### src/rtl/mips_multicycle_datapath.sv
// ---------------------------------------------------------------------------
// mips_multicycle_datapath
//
// Multicycle MIPS datapath. It holds the architectural and inter-stage
// registers (PC, IR, MDR, A, B, ALUOut), a 32x32 register file and the ALU.
// It executes the per-state control word supplied by an external controller
// and hands back the opcode, funct and ALU zero flag for sequencing.
// Instruction and data traffic share one memory port. Reads from that port
// are combinational. Memory writes happen outside this block, on the clock
// edge, using adr and writedata.
//
// Ports
//   clk         in   1   system clock, all state updates on the rising edge
//   reset       in   1   synchronous, active-high reset
//   memtoreg    in   1   register write data: 1=MDR, 0=ALUOut
//   pcEn        in   1   PC load enable
//   pcsrc       in   1   next PC: 0=ALU result (this cycle), 1=ALUOut
//   alusrcA     in   1   ALU operand A: 0=PC, 1=A register
//   alusrcB     in   2   ALU operand B: 00=B, 01=PC_INC, 10=SignImm, 11=SignImm<<2
//   regdst      in   1   write register: 1=IR[15:11], 0=IR[20:16]
//   regwrite    in   1   register file write enable
//   IRwrite     in   1   IR load enable
//   IorD        in   1   memory address: 0=PC, 1=ALUOut
//   alucontrol  in   3   010 add, 110 sub, 000 and, 001 or, 111 slt
//   readdata    in   32  memory read data, valid in the same cycle as adr
//   op          out  6   IR[31:26]
//   funct       out  6   IR[5:0]
//   zero        out  1   combinational ALU result == 0
//   adr         out  32  memory address
//   writedata   out  32  memory write data (B register)
// ---------------------------------------------------------------------------
module mips_multicycle_datapath #(
  parameter logic [31:0] RESET_PC = 32'h0000_0000,
  parameter logic [31:0] PC_INC   = 32'd4
) (
  input  logic        clk,
  input  logic        reset,
  input  logic        memtoreg,
  input  logic        pcEn,
  input  logic        pcsrc,
  input  logic        alusrcA,
  input  logic [1:0]  alusrcB,
  input  logic        regdst,
  input  logic        regwrite,
  input  logic        IRwrite,
  input  logic        IorD,
  input  logic [2:0]  alucontrol,
  input  logic [31:0] readdata,
  output logic [5:0]  op,
  output logic [5:0]  funct,
  output logic        zero,
  output logic [31:0] adr,
  output logic [31:0] writedata
);

  // ALU operation encodings driven by the controller.
  localparam logic [2:0] ALU_AND = 3'b000;
  localparam logic [2:0] ALU_OR  = 3'b001;
  localparam logic [2:0] ALU_ADD = 3'b010;
  localparam logic [2:0] ALU_SUB = 3'b110;
  localparam logic [2:0] ALU_SLT = 3'b111;

  logic [31:0] pc, ir, mdr, a, b, aluout;
  logic [31:0] rf [32];

  logic [4:0]  ra1, ra2, wa;
  logic [31:0] rd1, rd2, wd;
  logic [31:0] sign_imm, src_a, src_b, alu_result, pc_next;

  // ---------------------------------------------------------------------
  // Instruction field decode
  // ---------------------------------------------------------------------
  assign op       = ir[31:26];
  assign funct    = ir[5:0];
  assign ra1      = ir[25:21];
  assign ra2      = ir[20:16];
  assign wa       = regdst ? ir[15:11] : ir[20:16];
  assign wd       = memtoreg ? mdr : aluout;
  assign sign_imm = {{16{ir[15]}}, ir[15:0]};

  // ---------------------------------------------------------------------
  // Register file: two combinational read ports, one synchronous write port
  // ---------------------------------------------------------------------
  // R0 is forced to zero on the read side. Its storage word is never written.
  // A read of the register being written returns the old contents, because
  // the new value only lands at the edge.
  assign rd1 = (ra1 == 5'd0) ? 32'd0 : rf[ra1];
  assign rd2 = (ra2 == 5'd0) ? 32'd0 : rf[ra2];

  // NOTE: the register array has no reset. Clearing it would turn the
  // storage into 1024 resettable flops. Software initialises registers
  // before it reads them, and R0 is zeroed on the read side.
  always_ff @(posedge clk) begin
    if (!reset && regwrite && (wa != 5'd0)) begin
      rf[wa] <= wd;
    end
  end

  // ---------------------------------------------------------------------
  // ALU operand selection and ALU
  // ---------------------------------------------------------------------
  assign src_a = alusrcA ? a : pc;

  // NOTE: each always_comb assigns a default before its case statement.
  // This prevents an unlisted selector value from inferring a latch and
  // keeps every output defined.
  always_comb begin
    src_b = b;
    case (alusrcB)
      2'b00:   src_b = b;
      2'b01:   src_b = PC_INC;
      2'b10:   src_b = sign_imm;
      2'b11:   src_b = {sign_imm[29:0], 2'b00};
      default: src_b = b;
    endcase
  end

  always_comb begin
    alu_result = 32'd0;
    case (alucontrol)
      ALU_ADD: alu_result = src_a + src_b;
      ALU_SUB: alu_result = src_a - src_b;
      ALU_AND: alu_result = src_a & src_b;
      ALU_OR:  alu_result = src_a | src_b;
      ALU_SLT: alu_result = {31'd0, ($signed(src_a) < $signed(src_b))};
      default: alu_result = 32'd0;
    endcase
  end

  // During the branch state the controller samples zero from the live ALU
  // result, not from ALUOut.
  assign zero    = (alu_result == 32'd0);
  assign pc_next = pcsrc ? aluout : alu_result;

  // ---------------------------------------------------------------------
  // Datapath registers
  // ---------------------------------------------------------------------
  // NOTE: sequential state uses non-blocking assignments only. Each edge
  // therefore samples the previous values of every register. For example,
  // A and B capture the pre-write register file contents, and the PC is
  // loaded from the pre-edge ALUOut.
  always_ff @(posedge clk) begin
    if (reset) begin
      pc     <= RESET_PC;
      ir     <= 32'd0;
      mdr    <= 32'd0;
      a      <= 32'd0;
      b      <= 32'd0;
      aluout <= 32'd0;
    end else begin
      mdr    <= readdata;
      a      <= rd1;
      b      <= rd2;
      aluout <= alu_result;
      if (IRwrite) ir <= readdata;
      if (pcEn)    pc <= pc_next;
    end
  end

  assign adr       = IorD ? aluout : pc;
  assign writedata = b;

endmodule

### config.mk
export PLATFORM = asap7
export DESIGN_NAME = mips_multicycle_datapath
export DESIGN_NICKNAME = d
export VERILOG_FILES = /design/src/rtl/mips_multicycle_datapath.sv
export SDC_FILE = /design/constraint.sdc
export NUM_CORES = 2
export LEC_CHECK = 0
export BUFFER_PORTS_ARGS = -buffer_cell BUFx2_ASAP7_75t_R
export CORE_MARGIN = 2
export CORE_UTILIZATION = 56
export CORNER = WC
export DETAILED_ROUTE_END_ITERATION = 8
export GPL_TIMING_DRIVEN = 0
export PLACE_DENSITY = 0.81
export SETUP_SLACK_MARGIN = 50.0
export SLEW_MARGIN = 5
export SYNTH_ARGS = -nofsm -noshare
export SYNTH_HDL_FRONTEND = slang
export SYNTH_SLANG_ARGS = --single-unit
### constraint.sdc
# times in ps, capacitances in fF
create_clock -name clk -period 4480 [get_ports clk]
set_clock_uncertainty 15 [all_clocks]
set_input_delay 1120 -clock clk [delete_from_list [all_inputs] [get_ports clk]]
set_output_delay 1120 -clock clk [all_outputs]
set_load 2 [all_outputs]
### Yosys cells after proc, flatten, opt, wreduce, memory -nomap -nowiden

Memories as Yosys holds them, arrays and structs flattened. A register that Yosys moved wholly into a read port is not among the register bits.
Index checks and enable logic that the tools add are counted.

| word-level totals | value |
|---|---|
| register bits after elaboration | 128 |
| RAM bits | 1024 |
| bits of input ports | 47 |
| memories kept | 1 |

Memories:

| name | depth | width | read ports | clocked after Yosys merged registers in | write ports | line | source |
|---|---|---|---|---|---|---|---|
| rf | 32 | 32 | 2 | 2 | 1 | 64 | `logic [31:0] rf [32];` |

| operators by class | value |
|---|---|
| add/sub/neg operators | 2 |
| order comparisons | 1 |
| equality and inequality tests | 7 |
| muxes and demuxes | 9 |
| bitwise gates (word level) | 2 |
| reductions and logical operators | 11 |

Operators with widths:

| cell | number |
|---|---|
| case mux 32 bit (5 select lines) | 1 |
| two-way mux 32 bit | 4 |
| case mux 32 bit (4 select lines) | 1 |
| adder 32 bit | 1 |
| AND 32 bit | 1 |
| logical NOT 32 bit | 1 |
| < comparator 32 bit | 1 |
| bitwise OR 32 bit | 1 |
| subtractor 32 bit | 1 |
| logical NOT 5 bit | 2 |
| == test 3 bit, second input constant | 2 |
| two-way mux 5 bit | 1 |
| nonzero test 5 bit | 1 |
| == test 2 bit, second input constant | 2 |
| OR reduction 2 bit | 2 |
| == test 3 x 1 -> 1 bit, second input constant | 1 |
| == test 3 x 2 -> 1 bit, second input constant | 1 |
| logical NOT 3 bit | 1 |
| == test 2 x 1 -> 1 bit, second input constant | 1 |
| logical AND 1 bit | 2 |
| logical NOT 2 bit | 1 |
| two-way mux 1 bit | 2 |
| logical NOT 1 bit | 1 |

### Longest topological paths before layout

| logic depth | value |
|---|---|
| depth in word-level cells | 5 |
| mapped depth | 19 |
| mapped depth without buffers | 17 |

### Worst setup path before layout

Ideal clock, no wire load.

| path | value |
|---|---|
| path type | input to output |
| from | input alusrcA |
| to | output zero |
| data arrival time | 1970.5 ps |
| required time | 3345.0 ps |
| slack | 1374.5 ps |
| cell stages on the path | 19 |
| path buffers | 2 |
| cell sequence | INVx3 BUFx2 BUFx2 AO21x1 AND2x2 FAx1 INVx1 FAx1 AO32x1 OAI22x1 OA31x2 AO22x1 XNOR2x2 AO221x1 OR3x1 NOR2x1 AND5x1 AND5x1 AND5x2 |

| on the way | value |
|---|---|
| longest elaborated chain between the ends | 4 |

Ends and longest elaborated chain:

| item | line | source |
|---|---|---|
| from (decl) | 41 | `input logic alusrcA,` |
| two-way mux 32 bit * | 102 | `assign src_a = alusrcA ? a : pc;` |
| subtractor 32 bit (tied with other cells) | 122 | `ALU_SUB: alu_result = src_a - src_b;` |
| case mux 32 bit (5 select lines) * | 120 | `case (alucontrol)` |
| logical NOT 32 bit * | 132 | `assign zero = (alu_result == 32'd0);` |
| to (decl) | 51 | `output logic zero,` |

Every way passes the cells marked *; elsewhere a longest branch is shown, timed or not.

### Worst setup path after layout

Same ends and word-level chain as after synthesis.

==> summary.md <==
| Metric | Value |
|---|---|
| P&R area growth vs syn | `5.78%` |
| TritonCTS clock tree | `built` |
| Initial Util | `0.563` |
| Outcome | `complete, no violations` |
| Wire per inst | `around 5 um` |
| Period Utilization, post-route | `0.751` |
| # H-tree levels | `3` |
| Peak Freq | `297 MHz` |
| CTS Buf Count | `68` |
| PostCTS Resize Cnt | `0` |
| Worst-path fanout max | `10` |
| Synth cell types | `51` |
| Pwr/cell area | `938 mW/mm^2` |
| Worst Path Required | `between 3000 and 4000 ps` |
| FFs w/ async S/R, synth | `0` |
| Reg clk slew, reported paths | `22 ps` |
| Row cnt | `159` |
| Final setup violation count | `0` |
| Clk buf depth | `3` |
| Gp weighted congestion | `0.812` |
| Top cell type's share of synthesized area | `0.332` |
| Crit path depth | `21` |
| DRC errors left | `0` |
| Final Power | `roughly 1.0 mW` |
| Synth Warn # | `2` |
| DRT Pass-1 Iters | `5` |
| Hpwl dp | `approximately 35000 um` |
| Most numerous cell in the Yosys netlist | `AO21x1` |
| Top cells by area, synth | `DFFHQNx1 (33%), AO21x1 (12%), OA211x2 (12%)` |
| Cts hold-fix bufs | `0` |
| Critical Path Sink Type | `output pin` |
| Cell count after placement | `9397` |
| Vias in the first global route | `78818` |
| Worst Path Arrival | `2227 ps` |
| Final Max Slew Viols | `0` |
| Fin. Hold Viols | `0` |
| WL final | `46300 um` |
| Peak VDD IR | `473 uV` |
| Unrepaired setup endpoints after global routing | `no` |
| Seq/Total Area, Yosys | `0.332` |
| Mapped Area | `0.00104 mm^2` |
| Synth top cells by count | `AO21x1 (1410), DFFHQNx1 (1184), NOR2x1 (1121), OA211x2 (1049), NAND2x1 (985)` |
| GRT Util Overall | `0.236` |
| CTS Sinks | `1184` |
| Setup WS pre-CTS | `1143 ps` |
| Post-CTS Setup Inserts | `0` |
| ANT nets after route | `0` |
| Diodes inserted | `0` |
| # fillers | `9480` |
| Later-pin clock latency in the skew report | `146 ps` |
| Lkg Pwr | `12500 nW` |
| I/O Pins | `roughly 120` |
| Worst path max stage delay | `73 ps` |
| DR WL M3 | `18600 um` |
| Starting DRC count in detailed routing | `3757` |
| Worst setup SP type | `input port` |
| Floorplan die height | `47.1 um` |
| Post-route setup slack | `roughly 1100 ps` |
| Buffers on Ports | `115` |
| Relative slew slack | `0.402` |
| Primary FF master, synth | `DFFHQNx1` |
| Post-synth top area cell | `DFFHQNx1` |
| Syn Inst Count | `around 8900` |
| Vias | `97030` |
| Delay-heaviest family, CP | `compound AO/OA/AOI/OAI gates` |
| Layout cell share with drive strength beyond 1 | `0.316` |
| Post-synthesis register bit count | `1184` |
| Synth Area per Inst | `0.117 um^2` |
| Worst hold slack | `between 70 and 80 ps` |
| Worst hold stages | `1` |
| First-pass GRT wire length | `roughly 60000 um` |
| M4 routed WL | `10600 um` |
| Clock root buffer master | `BUFx16f` |
| Max-Cap Viols | `0` |
| CP max stage cell | `BUFx2` |
| Buf+Inv Stages, Crit Path | `6` |
| Final Critical Period | `3362 ps` |
| Worst-Margin Slew | `191 ps` |
| CP most frequent cell | `BUFx2` |
| Worst Setup Path Type | `in -> out` |
| Post-synthesis net count | `approximately 8900` |
| Layout Cells excl Fill | `9520` |
| DR vias/cell | `10.2` |
| Largest net degree at the start of global routing | `27` |
| Die ar. | `0.00222 mm^2` |
| Nets | `9119` |
| Die W | `47.1 um` |
| Worst path cell trace | `BUFx2, INVx3, BUFx2, BUFx2, AO21x1, AND2x2, FAx1, INVx1, FAx1, AO32x1, OAI22x1, OA31x2, AO22x1, XNOR2x2, AO221x1, OR3x1, NOR2x1, AND5x1, AND5x1, AND5x2, BUFx2` |
| Core Area | `0.00185 mm^2` |
| Grt total ovfl | `0` |
| Setup tns final | `0 ps` |
| DRT M2 WL | `between 10000 and 15000 um` |
| Min-delay worst type | `reg -> reg` |
| R2r worst-path depth | `17` |
[per-stage QoR]
stage | instance area (um^2) | util
after global routing | 1100 | 0.596
after floorplan | 1040 | -
after global placement | 1060 | 0.574
after detailed placement | 1060 | 0.574
after CTS | 1100 | 0.596
final | 1100 | 0.596
[metal layers]
layer,share of wire,track usage
M3,0.40,0.416
M7,0.0073,0.0135
M4,0.23,0.169
M6,0.023,0.0210
M2,0.23,0.424
M5,0.11,0.148
[cell families (layout without fill, tap and decap cells)]
| family | after synthesis | after routing | synth area share |
|---|---|---|---|
| adder cells (fa/ha/maj) | 48 | 48 | 0.00626 |
| AO/OA/AOI/OAI | 2998 | 2998 | 0.302 |
| AND/OR/NAND/NOR | 3033 | 3033 | 0.257 |
| buffers and inverters | 1567 | 1805 | 0.0938 |
| flip-flops | 1184 | 1184 | 0.332 |
| XOR/XNOR | 54 | 54 | 0.00839 |
[worst register-to-register path: stages (launching register included)]
cell and delay (ps):
DFFHQNx1 95, NAND2x1 19, OA211x2 75, AND2x2 50, FAx1 43, INVx1 32
FAx1 63, OA211x2 64, OAI22x1 25, OA31x2 53, AO22x1 66, OA211x2 69
OA21x2 48, OA21x2 39, XNOR2x2 39, OA211x2 62, AO21x1 45, AOI21x1 19
[cell usage in the layout (no fill, tap or decap), types with 9 or more instances in the layout]
| cell | instances |
|---|---|
| XNOR2x2 | 36 |
| AO221x1 | 20 |
| OAI21x1 | 53 |
| AOI21x1 | 45 |
| OAI22x1 | 71 |
| AO32x1 | 24 |
| OA21x2 | 223 |
| AND3x1 | 103 |
| AND2x2 | 255 |
| DFFHQNx1 | 1184 |
| NAND2x1 | 985 |
| BUFx2 | 1032 |
| AND4x1 | 30 |
| OR2x2 | 34 |
| OR3x1 | 464 |
| OR4x1 | 14 |
| AOI22x1 | 11 |
| AO21x1 | 1410 |
| INVx3 | 11 |
| BUFx4f | 14 |
| AOI211x1 | 31 |
| INVx1 | 625 |
| AOI221x1 | 10 |
| NOR2x1 | 1121 |
| AO22x1 | 9 |
| OA211x2 | 1049 |
| AO211x2 | 11 |
| MAJx2 | 45 |
| BUFx24 | 70 |
| BUFx16f | 9 |
| XOR2x2 | 13 |
[cell type report]
type / instances / area, um^2 / share of cell area
clock inverters: 22 / 3.56 / 0.00323
inverters: 631 / 27.7 / 0.0252
repair buffers: 115 / 8.38 / 0.00762
clock buffers: 101 / 36.6 / 0.0333
well taps: 398 / 11.6 / 0.0105
plain buffers: 936 / 69.9 / 0.0635
flip-flops and latches: 1184 / 345 / 0.314
multi-input cells: 6133 / 598 / 0.543
[sequential cells by signal, summed over array words and instances, names as in the netlist]
| signal | cells |
|---|---|
| rf | 992 |
| a | 32 |
| aluout | 32 |
| ir | 32 |
| mdr | 32 |
| pc | 32 |
| writedata | 32 |
[where the power goes]
group	total, mW	switching [mW]	internal (mW)
clock	0.243	0.0961	0.146
combinational	0.359	0.171	0.180
sequential	0.430	0.0686	0.358
[worst paths after layout]
| path | start | end | slack [ps] |
|---|---|---|---|
| setup / recovery | alusrcA | zero | 1118 |
| setup reg to reg | ir[0]$_SDFFE_PP0P_ | pc[31]$_SDFFE_PP0P_ | 3533 |
| hold / removal | pc[1]$_SDFFE_PP0P_ | pc[1]$_SDFFE_PP0P_ | 72 |
| hold reg to reg | pc[1]$_SDFFE_PP0P_ | pc[1]$_SDFFE_PP0P_ | 72 |
Power figures use the tool's default switching activity.
